===== src/rtl/serial_rx_pkg.sv =====
// Shared types and sizing helpers for the serial receive path.
// Latency: n/a (declarations only).
// Backpressure: n/a.
package serial_rx_pkg;

  // Receiver sequencing states; PARITY is only entered when parity is built in
  typedef enum logic [2:0] {
    IDLE,
    START,
    DATA,
    PARITY,
    STOP,
    WAIT_HIGH
  } state_t;

  // Default frame geometry: 16x oversampling, 8 data bits
  localparam int DEFAULT_OVERSAMPLE = 16;
  localparam int DEFAULT_DATA_BITS  = 8;

  // Width of the per-bit tick counter for a given oversample ratio
  function automatic int tick_width(input int os);
    return $clog2(os);
  endfunction

  // Tick index at the middle of a bit period (used to qualify the start bit)
  function automatic int mid_index(input int os);
    return os / 2 - 1;
  endfunction

  // Width of the data bit index (at least one bit)
  function automatic int idx_width(input int nbits);
    return (nbits > 1) ? $clog2(nbits) : 1;
  endfunction

endpackage


===== src/rtl/serial_rx_sync.sv =====
// Two-flop synchronizer for an asynchronous level input, resets to 1 (idle line).
// Latency: 2 clk from input change to output change.
// Backpressure: none; free-running.
module serial_rx_sync (
  input  logic clk,
  input  logic reset,
  input  logic d,
  output logic q
);

  logic meta;

  // Two-stage capture; both stages come out of reset at the idle level
  always_ff @(posedge clk or posedge reset) begin
    if (reset) begin
      meta <= 1'b1;
      q    <= 1'b1;
    end else begin
      meta <= d;
      q    <= meta;
    end
  end

endmodule


===== src/rtl/serial_rx_ctrl.sv =====
// Serial byte receiver: oversampled start/data/stop framing into a 1-entry valid/ready buffer.
// Latency: byte visible 1 clk after the tick that samples the stop bit (plus 2 clk input sync).
// Backpressure: buffer full and not consumed -> new byte dropped, sticky overrun set.
// Build option: define SERIAL_RX_PARITY_EN to add an even-parity bit between data and stop.
module serial_rx_ctrl
  import serial_rx_pkg::*;
#(
  parameter int OVERSAMPLE = DEFAULT_OVERSAMPLE,
  parameter int DATA_BITS  = DEFAULT_DATA_BITS
) (
  input  logic                 clk,
  input  logic                 reset,
  input  logic                 rx_in,
  input  logic                 sample_tick,
  output logic [DATA_BITS-1:0] rx_data,
  output logic                 rx_valid,
  input  logic                 rx_ready,
  output logic                 frame_err,
  output logic                 overrun,
  output logic                 busy
);

  localparam int TW = tick_width(OVERSAMPLE);
  localparam int BW = idx_width(DATA_BITS);
  localparam logic [TW-1:0] TICK_MID  = TW'(mid_index(OVERSAMPLE));
  localparam logic [TW-1:0] TICK_LAST = TW'(OVERSAMPLE - 1);
  localparam logic [BW-1:0] BIT_LAST  = BW'(DATA_BITS - 1);

  state_t               state;
  logic [TW-1:0]        tick_cnt;
  logic [BW-1:0]        bit_idx;
  logic [DATA_BITS-1:0] shreg;
  logic                 rxs;
`ifdef SERIAL_RX_PARITY_EN
  logic                 par_acc;
  logic                 par_fail;
`endif

  serial_rx_sync u_sync (
    .clk   (clk),
    .reset (reset),
    .d     (rx_in),
    .q     (rxs)
  );

  // Frame sequencer plus output buffer: all counting gated by sample_tick, handshake every clk
  always_ff @(posedge clk or posedge reset) begin
    if (reset) begin
      state     <= IDLE;
      tick_cnt  <= '0;
      bit_idx   <= '0;
      shreg     <= '0;
      rx_data   <= '0;
      rx_valid  <= 1'b0;
      frame_err <= 1'b0;
      overrun   <= 1'b0;
      busy      <= 1'b0;
`ifdef SERIAL_RX_PARITY_EN
      par_acc   <= 1'b0;
      par_fail  <= 1'b0;
`endif
    end else begin
      frame_err <= 1'b0;

      // Consumer handshake; a same-cycle delivery below overrides the clear
      if (rx_valid && rx_ready) begin
        rx_valid <= 1'b0;
        overrun  <= 1'b0;
      end

      if (sample_tick) begin
        case (state)
          IDLE: begin
            if (!rxs) begin
              state    <= START;
              tick_cnt <= '0;
              busy     <= 1'b1;
            end
          end

          START: begin
            if (tick_cnt == TICK_MID) begin
              if (rxs) begin
                // Line went back high before mid start bit: treat as a glitch
                state <= IDLE;
                busy  <= 1'b0;
              end else begin
                state    <= DATA;
                tick_cnt <= '0;
                bit_idx  <= '0;
`ifdef SERIAL_RX_PARITY_EN
                par_acc  <= 1'b0;
`endif
              end
            end else begin
              tick_cnt <= tick_cnt + TW'(1);
            end
          end

          DATA: begin
            if (tick_cnt == TICK_LAST) begin
              // LSB arrives first, so shifting right leaves it at bit 0 after the last bit
              shreg    <= {rxs, shreg[DATA_BITS-1:1]};
              tick_cnt <= '0;
`ifdef SERIAL_RX_PARITY_EN
              par_acc  <= par_acc ^ rxs;
`endif
              if (bit_idx == BIT_LAST) begin
`ifdef SERIAL_RX_PARITY_EN
                state <= PARITY;
`else
                state <= STOP;
`endif
              end else begin
                bit_idx <= bit_idx + BW'(1);
              end
            end else begin
              tick_cnt <= tick_cnt + TW'(1);
            end
          end

`ifdef SERIAL_RX_PARITY_EN
          PARITY: begin
            if (tick_cnt == TICK_LAST) begin
              // Even parity: data bits xor parity bit must be zero
              par_fail <= par_acc ^ rxs;
              tick_cnt <= '0;
              state    <= STOP;
            end else begin
              tick_cnt <= tick_cnt + TW'(1);
            end
          end
`endif

          STOP: begin
            if (tick_cnt == TICK_LAST) begin
              tick_cnt <= '0;
              if (!rxs) begin
                // Bad stop bit: drop byte and wait out a possible break condition
                frame_err <= 1'b1;
                state     <= WAIT_HIGH;
`ifdef SERIAL_RX_PARITY_EN
              end else if (par_fail) begin
                frame_err <= 1'b1;
                state     <= IDLE;
                busy      <= 1'b0;
`endif
              end else begin
                state <= IDLE;
                busy  <= 1'b0;
                if (!rx_valid || rx_ready) begin
                  rx_data  <= shreg;
                  rx_valid <= 1'b1;
                end else begin
                  overrun <= 1'b1;
                end
              end
            end else begin
              tick_cnt <= tick_cnt + TW'(1);
            end
          end

          WAIT_HIGH: begin
            if (rxs) begin
              state <= IDLE;
              busy  <= 1'b0;
            end
          end

          default: begin
            state <= IDLE;
            busy  <= 1'b0;
          end
        endcase
      end
    end
  end

endmodule


===== config.mk =====
export PLATFORM = asap7
export DESIGN_NAME = serial_rx_ctrl
export DESIGN_NICKNAME = d
export VERILOG_FILES = /design/src/rtl/serial_rx_pkg.sv /design/src/rtl/serial_rx_sync.sv /design/src/rtl/serial_rx_ctrl.sv
export SDC_FILE = /design/constraint.sdc
export NUM_CORES = 1
export LEC_CHECK = 0
export BUFFER_PORTS_ARGS = -buffer_cell BUFx2_ASAP7_75t_R
export CORE_ASPECT_RATIO = 1.5
export CORE_MARGIN = 1
export CORE_UTILIZATION = 56
export CORNER = WC
export DETAILED_ROUTE_END_ITERATION = 6
export GPL_TIMING_DRIVEN = 0
export PLACE_DENSITY = 0.87
export RECOVER_POWER = 100
export SYNTH_ARGS = -nofsm -noshare
export SYNTH_HDL_FRONTEND = slang
export SYNTH_SLANG_ARGS = --single-unit
export TNS_END_PERCENT = 20

===== constraint.sdc =====
# times in ps, capacitances in fF
create_clock -name clk -period 760 [get_ports clk]
set_input_delay 38 -clock clk [delete_from_list [all_inputs] [get_ports clk]]
set_output_delay 38 -clock clk [all_outputs]
set_load 5 [all_outputs]

==> impl_metrics.json, run 1 <==
{
  "nNetsFinal": 237,
  "h-tree-depth": 2,
  "drive_gt1_share_pct": 31.8,
  "cts_buffers": 5,
  "max_stage_delay_ps": 133,
  "vias": 1634,
  "post_drt_wl_per_cell_um": 1.25,
  "required_ps": 832,
  "crit_buf_inv": 1,
  "min_delay_worst_endpoint": "u_sync.meta$_DFF_PP1_",
  "initial_core_util_pct": 57.3,
  "area_growth_pct": 21.2,
  "layout.cells.non_filler": 293,
  "power.density_nw_per_um2": 4310,
  "ir_drop_uv": 1830,
  "reg2reg_to": "bit_idx[1]$_DFFE_PP0P_",
  "reg2reg_setup_slack_ps": 298,
  "gp_congestion": 0.517,
  "crit_fanout": 6,
  "criticalPathCategory": "reg2reg",
  "portBuffers": 16,
  "drc": 0,
  "drv_cap": 0,
  "max-clock-path-buffers": 2,
  "power_uw": 131,
  "cts_tree": "built",
  "clk_pin_slew_worst_paths_ps": 45,
  "ys_ff_latch": 32,
  "relSlewSlack_pct": 47.8,
  "critPathCaptureType": "flip-flop",
  "antennaDiodeCount": 0,
  "p_leak_uw": 0.295,
  "grt_max_degree": 22,
  "startpoint_type": "flip-flop",
  "dr.pass1.iters": 2,
  "root_buffer": "BUFx2",
  "final_hold_viol_count": 0,
  "dp.cells": 280,
  "grt-ovfl-total": 0,
  "syn_area_um2": 25.1,
  "cts_num_sinks": 32,
  "period_minus_slack_ps": 462,
  "core_area_um2": 43.7,
  "timing.fmax_ghz": 2.17,
  "crit_slowest_cell": "DFFASRHQNx1",
  "routed_wl_um": 365,
  "crit_chain": "OR4x1 > OR5x1 > AOI211x1 > OAI21x1 > AO32x1 > BUFx2",
  "holdCritStartpoint": "rx_in",
  "maxSlewViolCount": 0,
  "clk_latency_ps": 74,
  "synth.avg_cell_area_um2": 0.146,
  "hold_path.class": "in2reg",
  "setup_viol": 0,
  "die_w_um": 7.46,
  "r2r_cells": 6,
  "ys_seq_area_share_pct": 48.4,
  "worst_slack_ps": 298,
  "grt_pass1_vias": 1505,
  "r2r-start": "tick_cnt[1]$_DFFE_PP0P_",
  "grtUsageTotal_pct": 6.43,
  "grt_pass1_wl_um": 636,
  "drtIter0Drc": 30,
  "crit_family": "simple AND/OR/NAND/NOR gates",
  "ant_nets": 0,
  "placement_rows": 30,
  "synthCells": 172,
  "viasPerCell": 5.58,
  "dp_slack_ps": 303,
  "arrival_ps": 534,
  "run_status": "completed",
  "ys_warn_count": 1,
  "skew_ps": 6.28,
  "cts_resized": 0,
  "finalSetupTns_ps": 0,
  "io_pins": 17,
  "rsz0062_at_grt": "no",
  "min_path_cells": 3,
  "hpwl_um": 290,
  "fin_util_pct": 69.4,
  "die_h_um": 10.2,
  "worst_pin_slew_ps": 167,
  "synth.distinct_cells": 29,
  "dieArea_um2": 76.1,
  "fin_crit_sh_pct": 60.8
}
## cell usage in the layout, fill, tap and decap left out, drive strengths merged, types with 3 or more instances in the layout
cell       count
BUF           38
DFFASRHQN     32
TIEHI         32
INV           26
AOI21         20
AND2          18
NAND2         10
OR3            9
AO21           8
AND3           6
OA21           6
OR2            5
NOR2           4
AND4           3
## how the worst max path moves through the flow
stage                                  from                     end  slack [ps]  cells after the start
floorplan           tick_cnt[1]$_DFFE_PP0P_  bit_idx[1]$_DFFE_PP0P_         330                      6
global placement    tick_cnt[1]$_DFFE_PP0P_  rx_data[4]$_DFFE_PP0P_         306                      5
detailed placement  tick_cnt[1]$_DFFE_PP0P_  rx_data[3]$_DFFE_PP0P_         303                      5
CTS                 tick_cnt[1]$_DFFE_PP0P_  bit_idx[1]$_DFFE_PP0P_         296                      6
global route        tick_cnt[1]$_DFFE_PP0P_  bit_idx[1]$_DFFE_PP0P_         277                      6
finish              tick_cnt[1]$_DFFE_PP0P_  bit_idx[1]$_DFFE_PP0P_         298                      6
## cell families after synthesis
logic type / Yosys count / share of synthesized area, %
AND/OR/NAND/NOR: 60 / 22.0
flip-flops: 32 / 48.4
other: 1 / 0.175
adder cells (fa/ha/maj): 1 / 0.524
buffers and inverters: 34 / 8.20
AO/OA/AOI/OAI: 44 / 20.7
## flip-flops by register name, indices dropped and copies added (netlist names), 3 cells and up
| name | count |
|---|---|
| rx_data | 8 |
| shreg | 8 |
| tick_cnt | 4 |
| bit_idx | 3 |
| state | 3 |
## cell usage after synthesis (all sizes together)
master / count / share of area (%)
DFFASRHQN: 32 / 48
INV: 25 / 4.4
AOI21: 20 / 9.3
AND2: 18 / 6.3
NAND2: 10 / 3.5
BUF: 9 / 3.8
OR3: 9 / 3.1
AO21: 8 / 2.8
AND3: 6 / 2.1
OA21: 6 / 2.4
OR2: 5 / 1.7
NOR2: 4 / 1.4
AND4: 3 / 1.2
AO32: 2 / 0.93
AOI211: 2 / 1.4
NOR3: 2 / 1.3
OA211: 2 / 0.93
OR5: 2 / 0.99
MAJ: 1 / 0.52
OA221: 1 / 0.93
OA31: 1 / 0.87
OAI21: 1 / 0.47
OAI22: 1 / 0.58
OR4: 1 / 0.41
TIEHI: 1 / 0.17
## layout make-up
type,instances,area (um^2)
Multi-Input combinational cell,105,10.8
Sequential cell,32,12.1
Tap cell,60,1.75
Fill cell,234,13.4
Clock inverter,1,0.0729
Inverter,25,1.09
Timing Repair Buffer,22,1.60
Buffer,9,0.846
Tie cell,32,1.40
Clock buffer,7,0.642
## routing by layer
metal | vias to the layer above | global-route usage (%) | routed length, um
M2 | 913 | 13.3 | 133
M5 | 0 | 2.56 | 10
M6 | 0 | 0 | 0
M3 | 52 | 14.0 | 201
M4 | 13 | 1.38 | 20
M1 | 656 | - | -
M7 | - | 0 | 0
## tightest hold or removal path, cell delays in order
cell   delay [ps]
BUFx2          23
BUFx2          26
BUFx2          26
## per-stage QoR
stage	area (um^2)	hold slack [ps]
CTS	30.7	6.49
detailed placement	29.6	44.9
floorplan	26.4	19.1
global placement	29.3	44.8
global route	30.4	4.50
finish	30.4	8.48
## power by group
group / switching [uW] / internal [uW] / total, uW
sequential: 7.12 / 42.2 / 49.4
clock: 12.7 / 11.0 / 23.7
combinational: 31.2 / 26.3 / 57.7
## timing repair
action,4_1_cts,5_1_grt
endpoints found under the setup margin,0,0
hold buffers,5,0
setup buffers,0,0
hold endpoints to repair,13,0
No activity file was read; power rests on OpenSTA's default activity.
==> inputs of run 2 (changes only) <==
ABC_AREA = 1   (was unset)
CORE_UTILIZATION = 54   (was 56)
PLACE_DENSITY = 0.88   (was 0.87)
clock period = 410 ps   (was 760 ps; I/O delays follow)
==> run 2 against run 1 <==
- power grew 110%
- core utilization is 1.7 points lower
- clock skew up 2.7 ps
- non-clock buffer count up 1
- sequential cell count is the same
- critical path depth stayed put
- global-route usage up 0.42 points
- hold slack improved by 7.7 ps
- sequential share of layout area fell by 4.0 points
- clock power rose by 90%
- largest power group unchanged
==> impl_metrics.json, run 2 <==
{
  "netlist.area_leader.share_pct": 44.0,
  "critPathCaptureType": "flip-flop",
  "final_common_cell": "INVx1",
  "worst_slack_ps": 8.68,
  "m3_usage_pct": 15.9,
  "drive_gt1_share_pct": 24.6,
  "synth.distinct_cells": 22,
  "ys_warn_count": 1,
  "portBuffers": 16,
  "dr_wl_m4_um": 28,
  "synthCells": 195,
  "wl_m2_um": 135,
  "io_pins": 17,
  "drtIter0Drc": 18,
  "multi_input_area_um2": 13.1,
  "synthFlopType": "DFFASRHQNx1",
  "crit_chain": "AND2x4 > NAND2x2 > INVx3 > AOI21x1 > NAND3x1 > OAI21x1",
  "root_buffer": "BUFx2",
  "vias": 1758,
  "holdCritStartpoint": "rx_in",
  "reg2reg_setup_slack_ps": 9,
  "power.density_nw_per_um2": 8210,
  "rsz0062_at_grt": "yes",
  "busiest_layer": "M3",
  "crit_slowest_cell": "DFFASRHQNx1",
  "ys_seq_area_share_pct": 44.0,
  "cts_tree": "built",
  "layout_common_cells": "INVx1 (36), OAI21x1 (33), BUFx2 (33)",
  "antennaDiodeCount": 0,
  "finalSetupTns_ps": 0,
  "syn_area_um2": 27.5,
  "arrival_ps": 446,
  "skew_ps": 9.00,
  "startpoint_type": "flip-flop",
  "drc": 0,
  "placement_rows": 32,
  "dp.cells": 307,
  "dr.pass1.iters": 4,
  "clk_latency_ps": 78,
  "hpwl_um": 338,
  "dieArea_um2": 84.2,
  "core_area_um2": 49.9,
  "ys_ff_latch": 32,
  "post_drt_wl_per_cell_um": 1.27,
  "routed_wl_um": 418,
  "nNetsFinal": 268,
  "synth_area_leaders": "DFFASRHQNx1 (44%), OAI21x1 (14%), NAND2x1 (6.0%), INVx1 (5.7%), AO21x1 (4.4%)",
  "worst_pin_slew_ps": 196,
  "drv_cap": 0,
  "h-tree-depth": 2,
  "initial_core_util_pct": 55.2,
  "viasPerCell": 5.36,
  "m3_length_um": 242,
  "clk_pin_slew_worst_paths_ps": 48,
  "m4_usage_pct": 1.88,
  "fin_crit_sh_pct": 97.9,
  "top_regs": "rx_data (8), shreg (8), tick_cnt (4)",
  "max-clock-path-buffers": 2,
  "cts_num_sinks": 32,
  "regArea_um2": 12.1,
  "whs_ps": 16.2,
  "criticalPathCategory": "reg2reg",
  "crit_start": "state[1]$_DFFE_PP0P_",
  "synth.largest_area_cell": "DFFASRHQNx1",
  "max_stage_delay_ps": 139,
  "p_leak_uw": 0.334,
  "die_h_um": 10.7,
  "synth.avg_cell_area_um2": 0.141,
  "r2r-start": "state[1]$_DFFE_PP0P_",
  "ant_nets": 0,
  "synth_most_common_cell": "INVx1",
  "die_w_um": 7.83,
  "dp_slack_ps": -0.261,
  "ir_drop_uv": 5690,
  "run_status": "completed",
  "maxSlewViolCount": 0,
  "grt_use_m2_pct": 12.5,
  "n_fill_cell": 271,
  "area_growth_pct": 22.7,
  "setup_viol": 0,
  "netlist_top_cells_count": "INVx1 (36), OAI21x1 (33), DFFASRHQNx1 (32), NAND2x1 (19)",
  "period_minus_slack_ps": 401,
  "synthArstFlopShare_pct": 100,
  "grt-ovfl-total": 0,
  "relSlewSlack_pct": 38.8,
  "timing.fmax_ghz": 2.49,
  "gp_congestion": 0.511,
  "power_uw": 277,
  "layout.cells.non_filler": 328,
  "grtUsageTotal_pct": 6.85,
  "final_hold_viol_count": 0,
  "crit_fanout": 5,
  "grt_pass1_vias": 1765,
  "grt_pass1_wl_um": 722,
  "cts_buffers": 5,
  "required_ps": 455,
  "grt_max_degree": 18,
  "hold_path.class": "in2reg"
}
==> run 2: changes by cell type after synthesis, moves of 4 or more <==
cell	change
NAND2x1	+9
AOI21x1	-11
BUFx2	-4
AO21x1	+6
OR3x1	-9
INVx3	+6
NOR2x1	+10
NAND2x2	+5
AND2x2	-16
AND3x1	-4
OR2x2	-5
INVx1	+11
NAND3x1	+4
OAI21x1	+32
==> run 2: through the flow <==
step | instance area, um^2 | util, %
floorplan | 28.9 | -
global placement | 31.9 | 64.0
detailed placement | 32.2 | 64.5
CTS | 33.9 | 67.9
global route | 33.8 | 67.7
finish | 33.8 | 67.7
==> run 2: power by group <==
part / internal [uW] / leakage (uW) / switching [uW] / total [uW]
Combinational: 53.6 / 0.253 / 91.3 / 145
Sequential: 72.2 / 0.0697 / 14.9 / 87.2
Clock: 19.6 / 0.0114 / 25.5 / 45.1
==> run 2: repair_timing <==
| action | 4_1_cts | 5_1_grt |
|---|---|---|
| hold buffers | 7 | 0 |
| hold endpoints to repair | 17 | 0 |
| setup buffers | 5 | 1 |
| endpoints found under the setup margin | 12 | 8 |
| resized for setup | 0 | 1 |
| pin swaps | 0 | 2 |
==> run 2: cell families (layout without fill, tap and decap cells) <==
| group | count (synthesis) | in the layout | share of synthesized area, % |
|---|---|---|---|
| AOI/OAI and AO/OA | 61 | 61 | 24.1 |
| and+or+nand+nor | 55 | 55 | 22.8 |
| buffers and inverters | 45 | 83 | 8.36 |
| DFF | 32 | 32 | 44.0 |
| other | 1 | 32 | 0.159 |
| xor gates and xnor gates | 1 | 1 | 0.582 |
==> run 2: final cells by class <==
cell class | count | area share [%]
tie cells | 32 | 4.14
clock buffers | 6 | 1.68
well taps | 64 | 5.52
repair buffers | 30 | 6.73
plain buffers | 2 | 0.777
inverters | 43 | 6.13
flip-flops and latches | 32 | 35.9
clock inverters | 2 | 0.475
multi-input cells | 117 | 38.7
==> run 2: per-layer routing <==
layer / vias to the layer above / share of wire, %
M3: 58 / 58
M7: - / 0
M5: 0 / 2.9
M2: 977 / 32
M1: 713 / -
M6: 0 / 0
M4: 10 / 6.7
==> run 2: critical path: cells and delay by family (launching register included) <==
kind,cells,cell delay (ps)
buf+inv,1,15
flops,1,139
simple gates,3,125
compound gates,2,89
==> run 2: final timing paths <==
check,to,depth (start not counted)
max,bit_idx[0]$_DFFE_PP0P_,6
min,u_sync.meta$_DFF_PP1_,4
max reg2reg,bit_idx[0]$_DFFE_PP0P_,6
min reg2reg,u_sync.q$_DFF_PP1_,1
max in group asynchronous,u_sync.meta$_DFF_PP1_,5
min in group asynchronous,rx_data[7]$_DFFE_PP0P_,4
